==> src/rtl/fir_shiftreg.sv <==
// fir_shiftreg: 4-tap direct-form FIR filter on a sample shift register.
//
// Every rising edge computes w0*xn + w1*x1 + w2*x2 + w3*x3 from the current
// inputs and the delay-line contents before the edge. It registers the
// narrowed result, then shifts the delay line (x1 <= xn, x2 <= x1, x3 <= x2).
// The coefficients are live, unregistered inputs.
//
// Build option:
//   FIR_SAT_EN  defined   -> saturate the accumulator to the OW-bit signed range
//               undefined -> keep the low OW bits (two's-complement wrap)
//
// Ports:
//   clk         in   1   rising-edge clock
//   rst         in   1   asynchronous active-low reset
//   xn          in   DW  new sample x[n] (signed)
//   w0..w3      in   CW  coefficients for x[n], x[n-1], x[n-2], x[n-3] (signed)
//   filter_out  out  OW  registered filter result (signed)

module fir_shiftreg #(
    parameter int unsigned DW = 8,
    parameter int unsigned CW = 8,
    parameter int unsigned OW = 11
) (
    input  logic          clk,
    input  logic          rst,
    input  logic [DW-1:0] xn,
    input  logic [CW-1:0] w0,
    input  logic [CW-1:0] w1,
    input  logic [CW-1:0] w2,
    input  logic [CW-1:0] w3,
    output logic [OW-1:0] filter_out
);

    localparam int unsigned PW  = DW + CW;  // full-precision product width
    localparam int unsigned AW  = PW + 2;   // headroom for summing four products
    localparam int unsigned EXT = AW - PW;

    logic [DW-1:0] r_x1, r_x2, r_x3;
    logic [OW-1:0] r_out;

    logic [PW-1:0] w_p0, w_p1, w_p2, w_p3;
    logic [AW-1:0] w_sum;
    logic [OW-1:0] w_fmt;

    // All operands are signed two's complement.
    assign w_p0 = PW'($signed(xn)   * $signed(w0));
    assign w_p1 = PW'($signed(r_x1) * $signed(w1));
    assign w_p2 = PW'($signed(r_x2) * $signed(w2));
    assign w_p3 = PW'($signed(r_x3) * $signed(w3));

    // Sign-extend each product to AW bits. Four products cannot overflow AW.
    assign w_sum = {{EXT{w_p0[PW-1]}}, w_p0} + {{EXT{w_p1[PW-1]}}, w_p1}
                 + {{EXT{w_p2[PW-1]}}, w_p2} + {{EXT{w_p3[PW-1]}}, w_p3};

`ifdef FIR_SAT_EN
    logic w_ovf;

    // The sum fits in OW bits only if bits AW-1 .. OW-1 are all equal.
    assign w_ovf = !((&w_sum[AW-1:OW-1]) || !(|w_sum[AW-1:OW-1]));

    always_comb begin
        w_fmt = w_sum[OW-1:0];
        if (w_ovf) begin
            // The sign of the true sum selects the clamp value.
            w_fmt = w_sum[AW-1] ? {1'b1, {(OW-1){1'b0}}} : {1'b0, {(OW-1){1'b1}}};
        end
    end
`else
    logic w_unused;

    // The upper accumulator bits are dropped in the wrapping build.
    assign w_unused = ^w_sum[AW-1:OW];
    assign w_fmt    = w_sum[OW-1:0];
`endif

    always_ff @(posedge clk or negedge rst) begin
        if (!rst) begin
            r_x1  <= '0;
            r_x2  <= '0;
            r_x3  <= '0;
            r_out <= '0;
        end else begin
            r_out <= w_fmt;
            r_x1  <= xn;
            r_x2  <= r_x1;
            r_x3  <= r_x2;
        end
    end

    assign filter_out = r_out;

endmodule

==> config.mk <==
export PLATFORM = ihp-sg13g2
export DESIGN_NAME = fir_shiftreg
export DESIGN_NICKNAME = d
export VERILOG_FILES = /design/src/rtl/fir_shiftreg.sv
export SDC_FILE = /design/constraint.sdc
export NUM_CORES = 1
export LEC_CHECK = 0
export ABC_CLOCK_PERIOD_IN_PS = 3600
export BUFFER_PORTS_ARGS = -buffer_cell sg13g2_buf_2
export CORE_MARGIN = 20
export CORE_UTILIZATION = 30
export DETAILED_ROUTE_END_ITERATION = 8
export PLACE_DENSITY = 0.48
export SYNTH_ARGS = -nofsm -noshare
export SYNTH_HDL_FRONTEND = slang
export SYNTH_SLANG_ARGS = --single-unit
==> constraint.sdc <==
create_clock -name clk -period 3.6 [get_ports clk]
set_clock_uncertainty 0.1 [all_clocks]
set_input_delay 0.72 -clock clk [delete_from_list [all_inputs] [get_ports clk]]
set_output_delay 0.72 -clock clk [all_outputs]
set_load 0.01 [all_outputs]
==> impl_metrics.env, run 1 <==
export IMPL_outcome="finished, violations left"
export IMPL_violations="setup timing"
export IMPL_max_freq_mhz=275
export IMPL_hold_viol=0
export IMPL_grt_total_usage_pct=7.38
export IMPL_diodes=0
export IMPL_io_buffers=52
export IMPL_crit_buf_inv=9
export IMPL_final_common_cell="buf_1"
export IMPL_grt_max_degree=9
export IMPL_maxCapViolations=0
export IMPL_holdPathEnd="r_x2[6]"
export IMPL_syn_mean_instance_area_um2=11.2
export IMPL_regToRegStartpoint="r_x3[2]"
export IMPL_powerDensity_nw_per_um2=369
export IMPL_drv_fanout=0
export IMPL_clockBufferDepth=2
export IMPL_hold_start="r_x1[6]"
export IMPL_slew_violations=0
export IMPL_period_needed_ps=3630
export IMPL_regArea_um2=1710
export IMPL_cts_made_buffers=9
export IMPL_r2r_cells=25
export IMPL_crit_path_max_fanout=8
export IMPL_synth_nets=1795
export IMPL_placed_area_um2=23600
export IMPL_synthToLayoutAreaGrowth_pct=28.9
export IMPL_fillers=4332
export IMPL_layout_drive_gt1_share_pct=9.55
export IMPL_hpwl_um=42900
export IMPL_wirelength_um=50500
export IMPL_required_ps=3560
export IMPL_grt_pass1_wl_um=78200
export IMPL_clk_latency_ps=180
export IMPL_netlist_cell_type_count=32
export IMPL_rows=66
export IMPL_drc=0
export IMPL_grt_pass1_vias=12521
export IMPL_core_area_um2=63700
export IMPL_dieArea_um2=87400
export IMPL_reg2reg_slack_ps=90
export IMPL_finalSetupViolCount=2
export IMPL_cp_top_family="XOR/XNOR gates"
export IMPL_initial_utilization_pct=30.8
export IMPL_hp_class="register to register"
export IMPL_pin_count=53
export IMPL_die_y_um=296
export IMPL_worstSetupPathType="primary input to register"
export IMPL_postRouteAntennaNets=0
export IMPL_slowest_stage="mux2_1"
export IMPL_p_leak_nw=2500
export IMPL_layout_setup_ws_ps=-32.9
export IMPL_nNetsFinal=2436
export IMPL_numClockSinks=35
export IMPL_overflow=0
export IMPL_cpPeakStageDelay_ps=220
export IMPL_num_vias=13026
export IMPL_rsz0062_at_grt="yes"
export IMPL_synth_seq_area_share_pct=8.75
export IMPL_gp_congestion=0.488
export IMPL_drtIter0Drc=601
export IMPL_crit_arrival_ps=3590
export IMPL_root_buffer="buf_8"
export IMPL_mostFrequentLayoutCells="629 x buf_1, 272 x nand2_1, 272 x xnor2_1"
export IMPL_cts_tree="done"
export IMPL_htreeDepth=3
export IMPL_crit_top_cell="buf_1"
export IMPL_die_width_um=296
export IMPL_tap_cells=0
export IMPL_critPathCaptureType="register"
export IMPL_drt_vias_per_instance=5.43
export IMPL_slew_headroom_pct=88.8
export IMPL_final_area_um2=25300
export IMPL_peakVddDrop_mv=86.4
export IMPL_multiInputGateArea_um2=16300
export IMPL_clkTransAtPathRegs_ps=30
export IMPL_syn_instance_count=1753
export IMPL_drtPass1Iterations=5
export IMPL_r2r_end="filter_out[7]"
export IMPL_hold_buffers=0
export IMPL_worst_slew_pin_transition_ps=282
export IMPL_ys_ff_latch=35
export IMPL_post_route_util_pct=39.7
export IMPL_worstSetupStartpointType="primary input"
export IMPL_finalCritPeriodShare_pct=101
export IMPL_syn_cell_area_um2=19600
export IMPL_grt_antenna_before_repair=1
export IMPL_yosys_warnings=1
export IMPL_holdPathStages=0
export IMPL_avgRoutedWirePerCell_um=21.1
[how the worst max path moves through the flow]
stage / from / to / slack [ps] / cells after the start
after floorplan: xn[1] / filter_out[10] / -120 / 23
after global placement: w3[3] / filter_out[10] / -300 / 22
after detailed placement: w3[3] / filter_out[10] / -360 / 22
after CTS: w3[3] / filter_out[10] / -10 / 23
after global routing: w3[4] / filter_out[10] / -320 / 27
final: w3[3] / filter_out[7] / -30 / 26
[per-stage QoR]
step | setup slack, ps | cells | hold WS (ps) | setup TNS (ps) | power [W]
floorplan | -123 | 1753 | 91.1 | -138 | 0.00615
detailed placement | -355 | 2289 | 158 | -792 | 0.00834
global route | -315 | 2397 | 168 | -950 | 0.0104
global placement | -295 | 2289 | 157 | -677 | 0.00822
CTS | -9.81 | 2336 | 163 | -9.81 | 0.00886
finish | -32.9 | 2397 | 164 | -53.2 | 0.00932
[where the power goes]
| group | internal [W] | switching [W] |
|---|---|---|
| clock network | 0.000188 | 0.000143 |
| logic | 0.00405 | 0.00407 |
| registers | 0.000846 | 0.0000264 |
| total | 0.00508 | 0.00424 |
[synthesized netlist by cell type, drive strengths merged]
cell type    n  area (um^2)
nor4        13          163
nand3b       9          114
nand2b      48          435
xnor2      272         3950
xor2       125         1810
inv         38          207
nand3       39          354
nor2        93          675
buf        165         1610
a21o        48          610
or3         15          191
nor3        26          243
a21oi       93          844
nand4       33          359
or4          2         29.0
dfrbpq      35         1710
and2        62          562
and4        11          160
mux2        20          363
a22oi       40          434
nor2b       36          327
nand2      302         2210
and3        14          178
or2         40          363
o21ai      154         1400
a221oi      20          290
[cell type report]
class | instances | area share, %
Inverter | 38 | 0.818
Timing Repair Buffer | 795 | 27.0
Multi-Input combinational cell | 1515 | 64.4
Clock inverter | 5 | 0.108
Clock buffer | 9 | 0.840
Sequential cell | 35 | 6.78
[state kept, by name, summed over array words and instances (netlist names)]
register and count:
r_x1 8, r_x2 8, filter_out 11, r_x3 8
[routing by layer]
layer	wire (um)	global-route usage [%]	part of all wire [%]	up-vias
Metal3	22100	12.0	44	247
Metal1	-	-	-	7093
Metal5	0	0	0	-
Metal2	26400	17.9	52	5686
Metal4	2010	0.277	4.0	0
[cells by family after synthesis]
group / synth area share (%)
and+or+nand+nor: 32.5
xor gates and xnor gates: 29.4
AOI/OAI and AO/OA: 18.2
buffers and inverters: 9.29
DFF: 8.75
muxes: 1.85
[what timing repair did]
item,4_1_cts,5_1_grt
gates resized for setup,12,104
endpoints found under the hold margin,0,0
pin swaps,29,124
setup buffers,33,63
endpoints found under the setup margin,3,4
Power figures use the tool's default switching activity.
==> run 2: changes to the inputs <==
CAP_MARGIN = 20   (was default)
CORE_UTILIZATION = 50   (was 30)
PLACE_DENSITY = 0.71   (was 0.48)
==> run 2 against run 1 <==
  * The run still ends with setup timing unresolved
  * Wire length shrank 5.4%
  * Non-clock buffer count decreased by 95
  * Highest routed layer is now Metal5
  * Largest power group unchanged
  * Cell area fell by 3.2%
  * Via count rose by 1.7%
  * Combinational power is 2.8% lower
  * Count of clock-buffer cells in the layout unchanged
==> impl_metrics.env, run 2 (same netlist as run 1, synthesis figures left out) <==
export IMPL_nNetsFinal=2341
export IMPL_num_vias=13248
export IMPL_crit_top_cell="xnor2_1"
export IMPL_max_freq_mhz=275
export IMPL_crit_path_max_fanout=8
export IMPL_die_width_um=238
export IMPL_grt_pass1_wl_um=75500
export IMPL_hp_class="register to register"
export IMPL_slew_headroom_pct=87.8
export IMPL_internal_power_w=0.00490
export IMPL_clkPwrFrac_pct=3.5
export IMPL_cpPeakStageDelay_ps=200
export IMPL_htreeDepth=3
export IMPL_slew_violations=0
export IMPL_rsz0062_at_grt="yes"
export IMPL_cts_tree="done"
export IMPL_period_needed_ps=3630
export IMPL_largest_reg_flops=11
export IMPL_postRouteAntennaNets=0
export IMPL_finalCritPeriodShare_pct=101
export IMPL_synthToLayoutAreaGrowth_pct=24.8
export IMPL_die_y_um=238
export IMPL_cts_made_buffers=9
export IMPL_clockBufferDepth=2
export IMPL_clkTransAtPathRegs_ps=30
export IMPL_drv_fanout=0
export IMPL_worstSetupPathType="primary input to register"
export IMPL_combPwrFrac_pct=86.9
export IMPL_crit_arrival_ps=3570
export IMPL_avgRoutedWirePerCell_um=20.8
export IMPL_critPathCaptureType="register"
export IMPL_drt_vias_per_instance=5.75
export IMPL_rows=51
export IMPL_worst_slew_pin_transition_ps=306
export IMPL_grt_antenna_before_repair=0
export IMPL_hpwl_um=39500
export IMPL_p_leak_nw=992
export IMPL_layout_drive_gt1_share_pct=9.77
export IMPL_post_route_util_pct=64.2
export IMPL_hold_slack_ps=172
export IMPL_overflow=0
export IMPL_p_sw_w=0.00417
export IMPL_finalSetupViolCount=1
export IMPL_initial_utilization_pct=51.4
export IMPL_final_area_um2=24500
export IMPL_grt_total_usage_pct=10.7
export IMPL_p_sw_share_pct=46.0
export IMPL_drtIter0Drc=860
export IMPL_required_ps=3540
export IMPL_hold_buffers=0
export IMPL_powerDensity_nw_per_um2=371
export IMPL_power_total_w=0.00907
export IMPL_final_common_cell="buf_1"
export IMPL_drtPass1Iterations=5
export IMPL_dieArea_um2=56600
export IMPL_io_buffers=52
export IMPL_placed_area_um2=23100
export IMPL_core_area_um2=38100
export IMPL_drc=0
export IMPL_mostFrequentLayoutCells="534 x buf_1, 278 x nand2_1, 272 x xnor2_1"
export IMPL_wirelength_um=47800
export IMPL_grt_pass1_vias=12559
export IMPL_diodes=0
export IMPL_pin_count=53
export IMPL_pre_cts_slack_ps=-320
export IMPL_outcome="finished, violations left"
export IMPL_violations="setup timing"
export IMPL_root_buffer="buf_8"
export IMPL_peakVddDrop_mv=47.2
export IMPL_grt_max_degree=9
export IMPL_slowest_stage="xnor2_1"
export IMPL_worstSetupStartpointType="primary input"
export IMPL_maxCapViolations=0
export IMPL_tap_cells=0
export IMPL_sequentialPowerShare_pct=9.6
export IMPL_clk_latency_ps=180
export IMPL_numClockSinks=35
export IMPL_hold_viol=0
export IMPL_layout_setup_ws_ps=-31.4
export IMPL_gp_congestion=0.501
-- run 2: cell count changes in the layout (fill, tap and decap cells not counted), moves of 3 or more --
cell / delta
buf_1: -95
nand2_1: +6
nand2_2: -6
buf_2: +4
buf_16: -3
-- run 2: critical path: cells and delay by family --
| kind | cells | cell delay [ps] |
|---|---|---|
| AND/OR/NAND/NOR | 7 | 790 |
| buffers and inverters | 6 | 540 |
| XOR/XNOR | 7 | 1050 |
| AO/OA/AOI/OAI | 5 | 470 |
-- run 2: cell type report --
class,count,area (um^2)
multi-input cells,1515,16300
fillers,2137,13700
repair buffers,700,6020
flip-flops and latches,35,1710
clock buffers,9,212
inverters,38,207
clock inverters,5,27.2
-- run 2: per-layer routing --
metal / up-vias / wire, um / share of wire, % / GRT usage, %
Metal1: 6913 / - / - / -
Metal2: 5786 / 25400 / 53 / 28.2
Metal5: - / 24 / 0.050 / 0
Metal3: 542 / 18800 / 39 / 15.4
Metal4: 7 / 3600 / 7.5 / 0.968
-- run 2: power groups by stage --
| stage | combinational, W | sequential [W] | clock [W] |
|---|---|---|---|
| after floorplan | 0.00528 | 0.000875 | 0 |
| after global placement | 0.00709 | 0.000878 | 0 |
| after detailed placement | 0.00734 | 0.000877 | 0 |
| after CTS | 0.00748 | 0.000874 | 0.000318 |
| after global routing | 0.00862 | 0.000879 | 0.000337 |
| final | 0.00788 | 0.000874 | 0.000315 |
-- run 2: path summary, 6_finish.rpt --
path	startpoint	to	slack (ps)	cells past startpoint
max	w2[1]	filter_out[10]	-30	25
min	r_x2[5]	r_x3[5]	170	0
max reg2reg	r_x3[1]	filter_out[10]	140	24
min reg2reg	r_x2[5]	r_x3[5]	170	0
max in group asynchronous	rst	r_x2[7]	2160	3
min in group asynchronous	rst	r_x2[2]	720	1
-- run 2: per-stage QoR --
stage | TNS (ps) | instances
detailed placement | -850 | 2227
finish | -31.4 | 2302
global route | -504 | 2302
CTS | 0 | 2267
global placement | -384 | 2227
floorplan | -138 | 1753
-- run 2: repair_timing --
| item | CTS | global route |
|---|---|---|
| pin swaps | 45 | 113 |
| setup buffers | 27 | 36 |
| setup endpoints to repair | 3 | 4 |
| resized for setup | 14 | 90 |
